[src/rtl/acq_seq_pkg.sv]
// Shared types and legacy timing defaults for the programmable acquisition sequencer.
package acq_seq_pkg;

   typedef enum logic {
      ST_IDLE = 1'b0,
      ST_RUN  = 1'b1
   } state_t;

   // Timing of the fixed-count sequencer this block replaces, in clk cycles.
   localparam logic [31:0] DEF_PERIOD = 32'd1000000000;
   localparam logic [31:0] DEF_T_AGC  = 32'd48000000;
   localparam logic [31:0] DEF_T_LD   = 32'd500000000;
   localparam logic [31:0] DEF_T_EN   = 32'd500000100;

endpackage

[src/rtl/acq_seq_chan.sv]
// Per-channel output stage: registers the ldctrl pulse and holds the enable level.
module acq_seq_chan (
   input  logic clk,
   input  logic arstn,
   input  logic clr,
   input  logic ld_stb,
   input  logic en_stb,
   input  logic dis_stb,
   input  logic end_stb,
   input  logic mask,
   output logic ldctrl,
   output logic enable
);

   // Clearing (abort, disable count, frame end) wins over a set at the same count.
   always_ff @(posedge clk or negedge arstn) begin
      if (!arstn) begin
         ldctrl <= 1'b0;
         enable <= 1'b0;
      end else begin
         ldctrl <= ld_stb & mask;
         if (clr || dis_stb || end_stb) begin
            enable <= 1'b0;
         end else if (en_stb && mask) begin
            enable <= 1'b1;
         end
      end
   end

endmodule

[src/rtl/acq_sequencer.sv]
// Programmable acquisition sequencer: frame counter, event compares and run/idle FSM.
// Optional completed-frame counter is built only when ACQ_SEQ_FRAMECNT_EN is defined.
module acq_sequencer
   import acq_seq_pkg::*;
#(
   parameter int NCH  = 2,
   parameter int CNTW = 32
) (
   input  logic            clk,
   input  logic            arstn,
   input  logic            start,
   input  logic            abort,
   input  logic            periodic,
   input  logic [NCH-1:0]  ch_mask,
   input  logic [CNTW-1:0] t_period,
   input  logic [CNTW-1:0] t_agc,
   input  logic [CNTW-1:0] t_ld,
   input  logic [CNTW-1:0] t_en,
   input  logic [CNTW-1:0] t_dis,
   output logic            agc_load,
   output logic [NCH-1:0]  ldctrl,
   output logic [NCH-1:0]  enable,
   output logic            busy,
   output logic            cfg_err,
   output logic [15:0]     frame_cnt
);

   localparam logic [CNTW-1:0] CNT_ONE = {{(CNTW-1){1'b0}}, 1'b1};

   state_t          state_q;
   state_t          state_d;
   logic            accept;
   logic            refuse;

   logic [CNTW-1:0] cnt_q;
   logic            per_q;
   logic [NCH-1:0]  mask_q;
   logic [CNTW-1:0] t_period_q;
   logic [CNTW-1:0] t_agc_q;
   logic [CNTW-1:0] t_ld_q;
   logic [CNTW-1:0] t_en_q;
   logic [CNTW-1:0] t_dis_q;

   logic            in_run;
   logic            run_act;
   logic            end_hit;
   logic            ld_stb;
   logic            en_stb;
   logic            dis_stb;
   logic            end_stb;
   logic            clr;

   // Strobes fire only while running and not being aborted, so an abort cycle emits nothing.
   assign in_run  = (state_q == ST_RUN);
   assign run_act = in_run & ~abort;
   assign end_hit = (cnt_q == t_period_q);
   assign ld_stb  = run_act & (cnt_q == t_ld_q);
   assign en_stb  = run_act & (cnt_q == t_en_q);
   assign dis_stb = run_act & (cnt_q == t_dis_q);
   assign end_stb = run_act & end_hit;
   assign clr     = in_run & abort;

   always_ff @(posedge clk or negedge arstn) begin
      if (!arstn) begin
         state_q <= ST_IDLE;
      end else begin
         state_q <= state_d;
      end
   end

   // Abort outranks both start and end of frame; a zero period refuses the start.
   always_comb begin
      state_d = state_q;
      accept  = 1'b0;
      refuse  = 1'b0;
      case (state_q)
         ST_IDLE: begin
            if (start && !abort) begin
               if (t_period != '0) begin
                  accept  = 1'b1;
                  state_d = ST_RUN;
               end else begin
                  refuse = 1'b1;
               end
            end
         end
         ST_RUN: begin
            if (abort) begin
               state_d = ST_IDLE;
            end else if (end_hit && !per_q) begin
               state_d = ST_IDLE;
            end
         end
         default: state_d = ST_IDLE;
      endcase
   end

   // Configuration is frozen at an accepted start; later input changes wait for the next one.
   always_ff @(posedge clk or negedge arstn) begin
      if (!arstn) begin
         per_q      <= 1'b0;
         mask_q     <= '0;
         t_period_q <= '0;
         t_agc_q    <= '0;
         t_ld_q     <= '0;
         t_en_q     <= '0;
         t_dis_q    <= '0;
      end else if (accept) begin
         per_q      <= periodic;
         mask_q     <= ch_mask;
         t_period_q <= t_period;
         t_agc_q    <= t_agc;
         t_ld_q     <= t_ld;
         t_en_q     <= t_en;
         t_dis_q    <= t_dis;
      end
   end

   // The counter restarts at every frame end, so it never runs past t_period.
   always_ff @(posedge clk or negedge arstn) begin
      if (!arstn) begin
         cnt_q <= '0;
      end else if (run_act && !end_hit) begin
         cnt_q <= cnt_q + CNT_ONE;
      end else begin
         cnt_q <= '0;
      end
   end

   always_ff @(posedge clk or negedge arstn) begin
      if (!arstn) begin
         agc_load <= 1'b0;
         busy     <= 1'b0;
         cfg_err  <= 1'b0;
      end else begin
         agc_load <= run_act & (cnt_q == t_agc_q);
         busy     <= (state_d == ST_RUN);
         if (accept) begin
            cfg_err <= 1'b0;
         end else if (refuse) begin
            cfg_err <= 1'b1;
         end
      end
   end

   for (genvar i = 0; i < NCH; i++) begin : g_chan
      acq_seq_chan u_chan (
         .clk     (clk),
         .arstn   (arstn),
         .clr     (clr),
         .ld_stb  (ld_stb),
         .en_stb  (en_stb),
         .dis_stb (dis_stb),
         .end_stb (end_stb),
         .mask    (mask_q[i]),
         .ldctrl  (ldctrl[i]),
         .enable  (enable[i])
      );
   end

`ifdef ACQ_SEQ_FRAMECNT_EN
   logic [15:0] frame_q;

   // Counts frames that reach their end count; an aborted frame is not counted.
   always_ff @(posedge clk or negedge arstn) begin
      if (!arstn) begin
         frame_q <= 16'd0;
      end else if (accept) begin
         frame_q <= 16'd0;
      end else if (end_stb && (frame_q != 16'hFFFF)) begin
         frame_q <= frame_q + 16'd1;
      end
   end

   assign frame_cnt = frame_q;
`else
   assign frame_cnt = 16'd0;
`endif

endmodule

[config.mk]
export PLATFORM = asap7
export DESIGN_NAME = acq_sequencer
export DESIGN_NICKNAME = d
export VERILOG_FILES = /design/src/rtl/acq_seq_pkg.sv /design/src/rtl/acq_seq_chan.sv /design/src/rtl/acq_sequencer.sv
export SDC_FILE = /design/constraint.sdc
export NUM_CORES = 1
export LEC_CHECK = 0
export BUFFER_PORTS_ARGS = -buffer_cell BUFx4_ASAP7_75t_R
export CORE_MARGIN = 3
export CORE_UTILIZATION = 59
export CORNER = TC
export CTS_BUF_LIST = BUFx8_ASAP7_75t_R
export DETAILED_ROUTE_END_ITERATION = 16
export GPL_ROUTABILITY_DRIVEN = 0
export GPL_TIMING_DRIVEN = 0
export PLACE_DENSITY = 0.92
export SLEW_MARGIN = 20
export SYNTH_ARGS = -nofsm -noshare
export SYNTH_HDL_FRONTEND = slang
export SYNTH_HIERARCHICAL = 1
export SYNTH_MINIMUM_KEEP_SIZE = 0
export SYNTH_SLANG_ARGS = --single-unit
[constraint.sdc]
# times in ps, capacitances in fF
create_clock -name clk -period 479 [get_ports clk]
set_input_delay 23.95 -clock clk [delete_from_list [all_inputs] [get_ports clk]]
set_output_delay 23.95 -clock clk [all_outputs]
set_load 2 [all_outputs]
==> key figures, run 1 <==
Outcome
  • Status: finished, final reports clean

Run
  • Max_cap viols: 0

Power
  • Worst VDD drop: approximately 4.7 mV
  • Power per cell area: ~8000 nW/um^2
  • Leakage: roughly 150 nW

Route
  • Vias per inst: roughly 7.4
  • Initial drt markers: ~470
  • Vias: 14100
  • M3 Wirelength: about 2600 um
  • Final wirelength: around 5300 um
  • M2 WL: 1330 um
  • M4 wire length: a little under 1000 um
  • Pre-antenna DRT Iters: 4
  • Avg WL per Cell: 2.80 um
  • DRT antenna net count: 0
  • Remaining DRCs: 0

Critical path
  • Worst EP required: between 500 and 600 ps
  • CP Launch Type: flip-flop
  • Bufs and invs on worst path: 2
  • Worst reg2reg path depth: 8
  • WP data arrival: 488 ps
  • CP most frequent cell: OR3x1
  • Worst path cell trace: BUFx4f, OR5x1, OR4x2, OR3x1, BUFx6f, OR3x1, XOR2x2, AND2x4
  • FF-to-FF Start: cnt_q[1]
  • Crit-path max cell delay: between 70 and 80 ps
  • CP max-delay cell: OR5x1
  • Crit path max fanout: 10
  • CP endpoint kind: flip-flop
  • Worst flop-to-flop path endpoint: cnt_q[27]
  • Kind of critical path: reg2reg
  • CP delay by family, top: simple AND/OR/NAND/NOR gates
  • Flop2flop setup slack: 55 ps

Timing
  • Fin crit share: 0.886
  • Skew final: ~8.5 ps
  • Unrepaired setup endpoints after global routing: false
  • Final hold vios: 0
  • Worst setup margin: 54.5 ps
  • Final setup vio count: 0
  • Slew Limit Headroom: 0.504
  • Setup total negative slack: 0 ps
  • Worst-Margin Slew: ~160 ps
  • Max Clk Rate: between 2000 and 2500 MHz
  • Hold WS: about 1.1 ps
  • Slew Viols, Final: 0
  • Final Critical Period: around 420 ps

Floorplanning
  • Die area: a little under 500 sq um
  • Die W: roughly 22 um
  • Initial Utilization: 0.604
  • Core area: between 200 and 300 sq um
  • Die Y-Extent: roughly 22 um
  • Cell row count: between 50 and 60
  • I/O pins: 190

Logic synthesis
  • Post-synthesis sequential area ratio: 0.491
  • Seq cells post-synth: between 200 and 250
  • Syn Inst Count: 1013
  • Async SR Flop Fraction: 1.00
  • Synth Area per Inst: between 0.15 and 0.2 sq um
  • Netlist cell types: 31
  • Yosys warning total: 34
  • Dominant synthesized flop cell: DFFASRHQNx1
  • Mapped Area: about 160 sq um

Cells and area
  • Commonest non-fill, non-tap cell in the layout: BUFx2
  • Share of layout cells above drive strength 1: 0.429
  • Nets@finish: between 1500 and 2000
  • Most frequent cells in the layout: BUFx2, DFFASRHQNx1, TIEHIx1
  • Area growth, synth to finish: 39.3%
  • Layout fillers: about 860
  • ANT cells: 0

CTS
  • Setup Buffers After CTS: 0
  • CTS Hold Bufs: between 300 and 400
  • Clk sinks: just over 200
  • TritonCTS clock tree: built
  • Root Driver: BUFx8
  • Clock Tree Buf Depth: 3
  • Worst-Skew Late Latency: about 86 ps
  • Resized Gates After CTS: 0
  • CTS buffer count: 24
  • Clock Pin Slew Worst Setup and Hold Paths: between 15 and 20 ps
  • CTS HTree Levels: 1

Worst hold path
  • Min-Delay Path Class: in2reg
  • Hold path start: t_en[26]
  • Hold endpoint: t_en_q[26]
  • Depth of the worst hold-timing path: 4

GRT
  • Largest net degree at the start of global routing: 93
  • First-pass GRT wire length: between 7000 and 8000 um
  • Total GRT Usage: 0.122
  • Vias in the first global route: between 10000 and 15000
  • Global route overflow: 0

Placement
  • Port bufs: roughly 170
  • Pre-CTS setup slack: around 74 ps
  • Post-DP HPWL: roughly 3400 um
worst reg2reg max path, stage by stage (launching register included):
cell and delay [ps]:
DFFASRHQNx1 63, BUFx4f 34, OR5x1 74, OR4x2 66
OR3x1 43, BUFx6f 28, OR3x1 41, XOR2x2 39
AND2x4 18
stage by stage:
stage                     power [mW]  std cells  instance area, sq um  utilization
after floorplan                 1.19       1227                   165            -
after global placement          1.29       1518                   186        0.722
after detailed placement        1.31       1520                   187        0.726
after CTS                       1.74       1875                   216        0.836
after global routing            1.81       1893                   217        0.841
final                           1.78       1893                   217        0.841
how the worst max path moves through the flow:
stage	startpoint	end	slack (ps)	cells past startpoint
after detailed placement	cnt_q[1]	cnt_q[27]	74	8
final	cnt_q[1]	cnt_q[27]	55	8
after floorplan	cnt_q[0]	cnt_q[27]	100	8
after global routing	cnt_q[1]	cnt_q[27]	52	8
after global placement	cnt_q[1]	cnt_q[27]	78	8
after CTS	cnt_q[1]	cnt_q[27]	68	8
flip-flops by register name, indices dropped and copies added (netlist names):
| name | flops |
|---|---|
| t_ld_q | 32 |
| t_period_q | 32 |
| g_chan.u_chan/enable | 2 |
| mask_q | 2 |
| busy | 1 |
| t_en_q | 32 |
| t_agc_q | 32 |
| cnt_q | 32 |
| t_dis_q | 32 |
| cfg_err | 1 |
| agc_load | 1 |
| per_q | 1 |
| g_chan.u_chan/ldctrl | 2 |
cells by family after synthesis:
kind of cell	Yosys count	share of synthesized area
compound gates	239	0.158
xor+xnor	107	0.110
buf+inv	158	0.0618
flops	202	0.491
other cells	4	0.00112
simple gates	303	0.178
final cells by class:
| cell class | count | area, sq um | area share |
|---|---|---|---|
| timing repair buffer | 507 | 42.8 | 0.197 |
| multi-input combinational | 649 | 69.5 | 0.320 |
| tap | 118 | 3.44 | 0.0158 |
| inverter | 71 | 3.11 | 0.0143 |
| clock inverter | 12 | 0.598 | 0.00275 |
| clock buffer | 29 | 5.07 | 0.0234 |
| tie | 218 | 9.54 | 0.0439 |
| sequential | 202 | 76.6 | 0.353 |
| buffer | 87 | 6.53 | 0.0301 |
metal layers:
metal,global-route usage,up-vias,part of all wire
M7,0.000450,-,0.00019
M6,0,2,0.0015
M5,0.0568,14,0.081
M2,0.226,7226,0.25
M3,0.254,1817,0.48
M4,0.0599,356,0.18
M1,-,4669,-
power by group:
part / total (mW) / internal (mW) / switching, mW
registers: 0.770 / 0.615 / 0.154
clock network: 0.395 / 0.209 / 0.186
logic: 0.615 / 0.370 / 0.246
synthesized netlist by cell type (9+ instances only):
cell           n  share of area
AND2x2        11         0.0062
AND3x1        22          0.012
AO21x1       165          0.093
AO221x1       19          0.018
AO22x1        12          0.010
BUFx2         82          0.038
DFFASRHQNx1  202           0.49
INVx1         71          0.020
NAND2x1       19          0.011
NOR2x1       167          0.094
OAI21x1        9         0.0067
OAI22x1       21          0.020
OR3x1         18          0.010
OR4x1         37          0.024
OR5x1         13         0.0097
XNOR2x2       35          0.036
XOR2x2        72          0.074
(Power assumes the default switching activity.)
==> run 2, diff against run 1 <==
Settings changed: HOLD_SLACK_MARGIN set to 15.0, PLACE_DENSITY 0.92 to 0.88.
==> key figures, run 2 (synthesized netlist as in run 1, its figures left out) <==
Floorplanning
  • Cell row count: 59 (unchanged)
  • Initial Utilization: 0.604 (unchanged)
  • Core area: 258 sq um (unchanged)
  • I/O pins: 190 (unchanged)
  • Die Y-Extent: 22.3 um (unchanged)
  • Die area: 495 sq um (unchanged)
  • Die W: 22.3 um (unchanged)

Critical path
  • Crit path max fanout: 10 (unchanged)
  • CP endpoint kind: flip-flop (unchanged)
  • Worst reg2reg path depth: 8 (unchanged)
  • Worst EP required: 542 ps (about the same)
  • CP max-delay cell: OR5x1 (unchanged)
  • Bufs and invs on worst path: 2 (unchanged)
  • Worst flop-to-flop path endpoint: cnt_q[27] (unchanged)
  • CP delay by family, top: simple AND/OR/NAND/NOR gates (unchanged)
  • Flop2flop setup slack: 56 ps (was 55 ps)
  • CP most frequent cell: OR3x1 (unchanged)
  • FF-to-FF Start: cnt_q[1] (unchanged)
  • Worst path cell trace: BUFx4f, OR5x1, OR4x2, OR3x1, BUFx6f, OR3x1, XOR2x2, AND2x4 (unchanged)
  • WP data arrival: 487 ps (was 488 ps)
  • Kind of critical path: reg2reg (unchanged)
  • Crit-path max cell delay: 71 ps (about the same)
  • Crit path from: cnt_q[1] (unchanged)
  • CP Launch Type: flip-flop (unchanged)

Timing
  • Setup total negative slack: 0 ps (unchanged)
  • Hold WS: 17.1 ps (was 1.07 ps)
  • Unrepaired setup endpoints after global routing: false (unchanged)
  • Slew Limit Headroom: 0.344 (was 0.504)
  • Final setup vio count: 0 (unchanged)
  • Fin crit share: 0.884 (was 0.886)
  • Worst-Margin Slew: 210 ps (was 159 ps)
  • Final Critical Period: 423 ps (was 424 ps)
  • Slew Viols, Final: 0 (unchanged)
  • Final hold vios: 0 (unchanged)
  • Skew final: 5.55 ps (was 8.49 ps)
  • Max Clk Rate: 2360 MHz (about the same)

GRT
  • Vias in the first global route: 12800 (was 13000)
  • Total GRT Usage: 0.122 (about the same)
  • GR Util M4: 0.0550 (was 0.0599)
  • Largest net degree at the start of global routing: 84 (was 93)
  • Global route overflow: 0 (unchanged)
  • Routing usage on M3: 0.249 (was 0.254)
  • First-pass GRT wire length: 7630 um (about the same)
  • GRT M2 Usage: 0.233 (was 0.226)
  • GRT busiest layer: M3 (unchanged)

CTS
  • CTS HTree Levels: 1 (unchanged)
  • Root Driver: BUFx8 (unchanged)
  • TritonCTS clock tree: built (unchanged)
  • Resized Gates After CTS: 0 (unchanged)
  • Clock Pin Slew Worst Setup and Hold Paths: 18 ps (was 17 ps)
  • Worst-Skew Late Latency: 84 ps (was 86 ps)
  • CTS Hold Bufs: 315 (was 314)
  • Setup Buffers After CTS: 0 (unchanged)
  • Clk sinks: 202 (unchanged)
  • CTS buffer count: 24 (unchanged)
  • Clock Tree Buf Depth: 3 (unchanged)

Placement
  • Post-DP HPWL: 3360 um (was 3390 um)
  • Port bufs: 173 (unchanged)
  • DP Area: 187 sq um (unchanged)

Power
  • Final Power: 1.98 mW (was 1.78 mW)
  • Worst VDD drop: 5.49 mV (was 4.74 mV)
  • Power per cell area: 8610 nW/um^2 (was 8200 nW/um^2)
  • Leakage: 165 nW (was 153 nW)

Worst hold path
  • Depth of the worst hold-timing path: 6 (was 4)
  • Hold path start: t_period[24] (was t_en[26])
  • Min-Delay Path Class: in2reg (unchanged)
  • Hold endpoint: t_period_q[24] (was t_en_q[26])

Route
  • M3 Wirelength: 2970 um (was 2570 um)
  • M4 wire length: 1080 um (was 967 um)
  • Avg WL per Cell: 2.90 um (was 2.80 um)
  • Remaining DRCs: 0 (unchanged)
  • M2 WL: 1470 um (was 1330 um)
  • Initial drt markers: 453 (was 467)
  • Pre-antenna DRT Iters: 4 (unchanged)
  • Vias per inst: 7.48 (was 7.44)
  • Final wirelength: 5970 um (was 5300 um)
  • DRT antenna net count: 0 (unchanged)
  • Vias: 15400 (was 14100)

Outcome
  • Status: finished, final reports clean (unchanged)

Cells and area
  • Commonest non-fill, non-tap cell in the layout: BUFx2 (unchanged)
  • ANT cells: 0 (unchanged)
  • Final Cell Area: 230 sq um (was 217 sq um)
  • Most frequent cells in the layout: BUFx2, DFFASRHQNx1, TIEHIx1 (unchanged)
  • Share of layout cells above drive strength 1: 0.478 (was 0.429)
  • Nets@finish: 2091 (was 1927)
  • Area growth, synth to finish: 47.3% (was 39.3%)

Run
  • Max_cap viols: 0 (unchanged)
## run 2: layout make-up
class	instances	area (sq um)
Timing Repair Buffer	671	54.8
Multi-Input combinational cell	649	69.5
Buffer	87	6.53
Fill cell	754	28.5
Inverter	71	3.11
Clock inverter	11	0.510
Tap cell	118	3.44
Sequential cell	202	76.6
Clock buffer	32	5.60
Tie cell	218	9.54
## run 2: metal layers
metal / part of all wire / vias to the layer above
M1: - / 4999
M6: 0.00084 / 4
M7: 0.0012 / -
M5: 0.074 / 17
M2: 0.25 / 7873
M4: 0.18 / 379
M3: 0.50 / 2122
## run 2: worst max path at each step
stage	to	cells after the start
3_3_place_gp	cnt_q[27]	8
6_report	cnt_q[27]	8
4_1_cts	cnt_q[27]	8
3_5_place_dp	cnt_q[27]	8
5_1_grt	cnt_q[27]	8
2_1_floorplan	cnt_q[27]	8
## run 2: through the flow
| step | cells | util | setup slack (ps) |
|---|---|---|---|
| after floorplan | 1227 | - | 99.7 |
| after global placement | 1518 | 0.722 | 76.5 |
| after detailed placement | 1520 | 0.726 | 74.0 |
| after CTS | 1878 | 0.838 | 64.5 |
| after global routing | 2059 | 0.889 | 52.0 |
| final | 2059 | 0.889 | 55.6 |
## run 2: report_power, final
group | switching (mW) | leakage [nW] | internal (mW)
Clock | 0.191 | 7.97 | 0.229
Sequential | 0.161 | 33.5 | 0.615
Combinational | 0.302 | 124 | 0.478
Total | 0.654 | 165 | 1.32
## run 2: tightest hold or removal path, cell delays in order
cell	delay, ps
BUFx2	16
BUFx4	25
BUFx2	19
INVx1	8
NAND2x1	8
OA21x2	16
==> run 3, diff against run 2 <==
Settings changed: ABC_CLOCK_PERIOD_IN_PS set to 479, CELL_PAD_IN_SITES_DETAIL_PLACEMENT set to 0, CELL_PAD_IN_SITES_GLOBAL_PLACEMENT set to 2, CORE_UTILIZATION 59 to 39, CTS_BUF_LIST BUFx8_ASAP7_75t_R to unset, PLACE_DENSITY 0.88 to 0.85.
==> key figures, run 3 (synthesized netlist as in run 1, its figures left out) <==
Timing
  • Skew final: 7.68 ps (was 5.55 ps)
  • Hold WS: 3.37 ps (was 17.1 ps)
  • Final hold vios: 0 (unchanged)
  • Final Critical Period: 413 ps (was 423 ps)
  • Setup total negative slack: 0 ps (unchanged)
  • Slew Limit Headroom: 0.459 (was 0.344)
  • Final setup vio count: 0 (unchanged)
  • Unrepaired setup endpoints after global routing: false (unchanged)
  • Worst-Margin Slew: 173 ps (was 210 ps)
  • Fin crit share: 0.862 (was 0.884)
  • Slew Viols, Final: 0 (unchanged)
  • Max Clk Rate: 2420 MHz (was 2360 MHz)

GRT
  • First-pass GRT wire length: 7060 um (was 7630 um)
  • Vias in the first global route: 11700 (was 12800)
  • Largest net degree at the start of global routing: 76 (was 84)
  • Total GRT Usage: 0.0853 (was 0.122)
  • Global route overflow: 0 (unchanged)

Critical path
  • Worst reg2reg path depth: 8 (unchanged)
  • CP max-delay cell: OR5x1 (unchanged)
  • Kind of critical path: reg2reg (unchanged)
  • WP data arrival: 495 ps (was 487 ps)
  • Worst path cell trace: BUFx4f, OR5x1, OR4x2, OR3x1, BUFx6f, OR3x1, XOR2x2, AND2x4 (unchanged)
  • CP endpoint kind: flip-flop (unchanged)
  • Flop2flop setup slack: 66 ps (was 56 ps)
  • CP most frequent cell: OR3x1 (unchanged)
  • FF-to-FF Start: cnt_q[1] (unchanged)
  • CP Launch Type: flip-flop (unchanged)
  • Worst flop-to-flop path endpoint: cnt_q[27] (unchanged)
  • Crit path max fanout: 10 (unchanged)
  • Worst EP required: 561 ps (was 542 ps)
  • Crit-path max cell delay: 70 ps (was 71 ps)

Worst hold path
  • Depth of the worst hold-timing path: 5 (was 6)
  • Min-Delay Path Class: in2reg (unchanged)
  • Hold endpoint: t_period_q[0] (was t_period_q[24])
  • Hold path start: t_period[0] (was t_period[24])

Floorplanning
  • Initial Utilization: 0.397 (was 0.604)
  • Die area: 676 sq um (was 495 sq um)
  • Cell row count: 73 (was 59)
  • Die Y-Extent: 26.0 um (was 22.3 um)
  • I/O pins: 190 (unchanged)
  • Core area: 393 sq um (was 258 sq um)
  • Die W: 26.0 um (was 22.3 um)

CTS
  • Setup Buffers After CTS: 0 (unchanged)
  • Clk sinks: 202 (unchanged)
  • Root Driver: BUFx4 (was BUFx8)
  • TritonCTS clock tree: built (unchanged)
  • Clock Tree Buf Depth: 3 (unchanged)
  • Worst-Skew Late Latency: 101 ps (was 84 ps)
  • Clock Pin Slew Worst Setup and Hold Paths: 16 ps (was 18 ps)
  • CTS HTree Levels: 1 (unchanged)
  • CTS buffer count: 26 (was 24)

Cells and area
  • Multi-input gate area: 69.5 sq um (unchanged)
  • ANT cells: 0 (unchanged)
  • Area growth, synth to finish: 58.2% (was 47.3%)
  • Sequential cell area: 76.6 sq um (unchanged)
  • Share of layout cells above drive strength 1: 0.534 (was 0.478)
  • Layout fillers: 1935 (was 754)
  • Most frequent cells in the layout: BUFx2, DFFASRHQNx1, TIEHIx1 (unchanged)
  • Commonest non-fill, non-tap cell in the layout: BUFx2 (unchanged)
  • Nets@finish: 2303 (was 2091)

Outcome
  • Status: finished, final reports clean (unchanged)

Route
  • Vias: 14700 (was 15400)
  • Final wirelength: 5500 um (was 5970 um)
  • DRT antenna net count: 0 (unchanged)
  • Avg WL per Cell: 2.39 um (was 2.90 um)
  • Pre-antenna DRT Iters: 4 (unchanged)
  • Vias per inst: 6.41 (was 7.48)
  • Initial drt markers: 280 (was 453)
  • Remaining DRCs: 0 (unchanged)

Placement
  • Post-DP HPWL: 3650 um (was 3360 um)
  • Port bufs: 173 (unchanged)

Power
  • Worst VDD drop: 3.08 mV (was 5.49 mV)
  • Leakage: 181 nW (was 165 nW)
  • Power per cell area: 8040 nW/um^2 (was 8610 nW/um^2)

Run
  • Max_cap viols: 0 (unchanged)
==> run 3: changes by cell type in the layout (fill, tap and decap cells not counted), sizes merged <==
cell  previous run  this run
INV             82        74
BUF            790      1012
==> run 3: final cells by class <==
cell class	count	area share
sequential	202	0.311
timing repair buffer	881	0.285
multi-input combinational	649	0.282
tie	218	0.0387
clock buffer	44	0.0269
buffer	87	0.0265
tap	146	0.0173
inverter	71	0.0126
clock inverter	3	0.000946
==> run 3: timing repair <==
action,CTS,global route
endpoints found under the setup margin,0,0
hold buffers,322,384
hold endpoints to repair,369,167
==> run 3: worst max-delay path by stage <==
stage	start	to	slack (ps)	depth (start not counted)
2_1_floorplan	cnt_q[0]	cnt_q[27]	100	8
3_3_place_gp	cnt_q[0]	cnt_q[27]	75	8
3_5_place_dp	cnt_q[0]	cnt_q[27]	74	8
4_1_cts	cnt_q[0]	cnt_q[27]	68	8
5_1_grt	cnt_q[1]	cnt_q[27]	55	8
6_report	cnt_q[1]	cnt_q[27]	66	8
==> run 3: worst max-delay path: cells and delay by family (launching register included) <==
family | cells | cell delay (ps)
DFF | 1 | 59
xor gates and xnor gates | 1 | 39
buffers and inverters | 2 | 59
and+or+nand+nor | 5 | 234
==> run 3: metrics by stage <==
step	util	std cells	worst slack [ps]	total power [mW]	area [sq um]
after global routing	0.628	2301	55.1	2.04	247
after CTS	0.556	1917	68.0	1.87	219
after global placement	0.476	1546	75.3	1.31	187
after detailed placement	0.479	1548	73.6	1.31	188
after floorplan	-	1227	99.7	1.19	165
final	0.628	2301	66.2	1.98	247
==> run 3: power by group <==
group          internal [mW]  switching, mW  total, mW  leakage [nW]
clock                  0.259          0.187      0.446          9.00
sequential             0.616          0.146      0.761          33.5
combinational          0.500          0.275      0.775           138
total                   1.37          0.608       1.98           181
==> run 3: metal layers <==
metal  vias up  global-route usage  routed length, um  share of wire
M7           -                   0                  0              0
M6           0                   0                  0              0
M2        8105               0.192               1940           0.35
M1        5425                   -                  -              -
M3        1017               0.164               2670           0.48
M5           6              0.0292                280          0.051
M4         185              0.0328                620           0.11
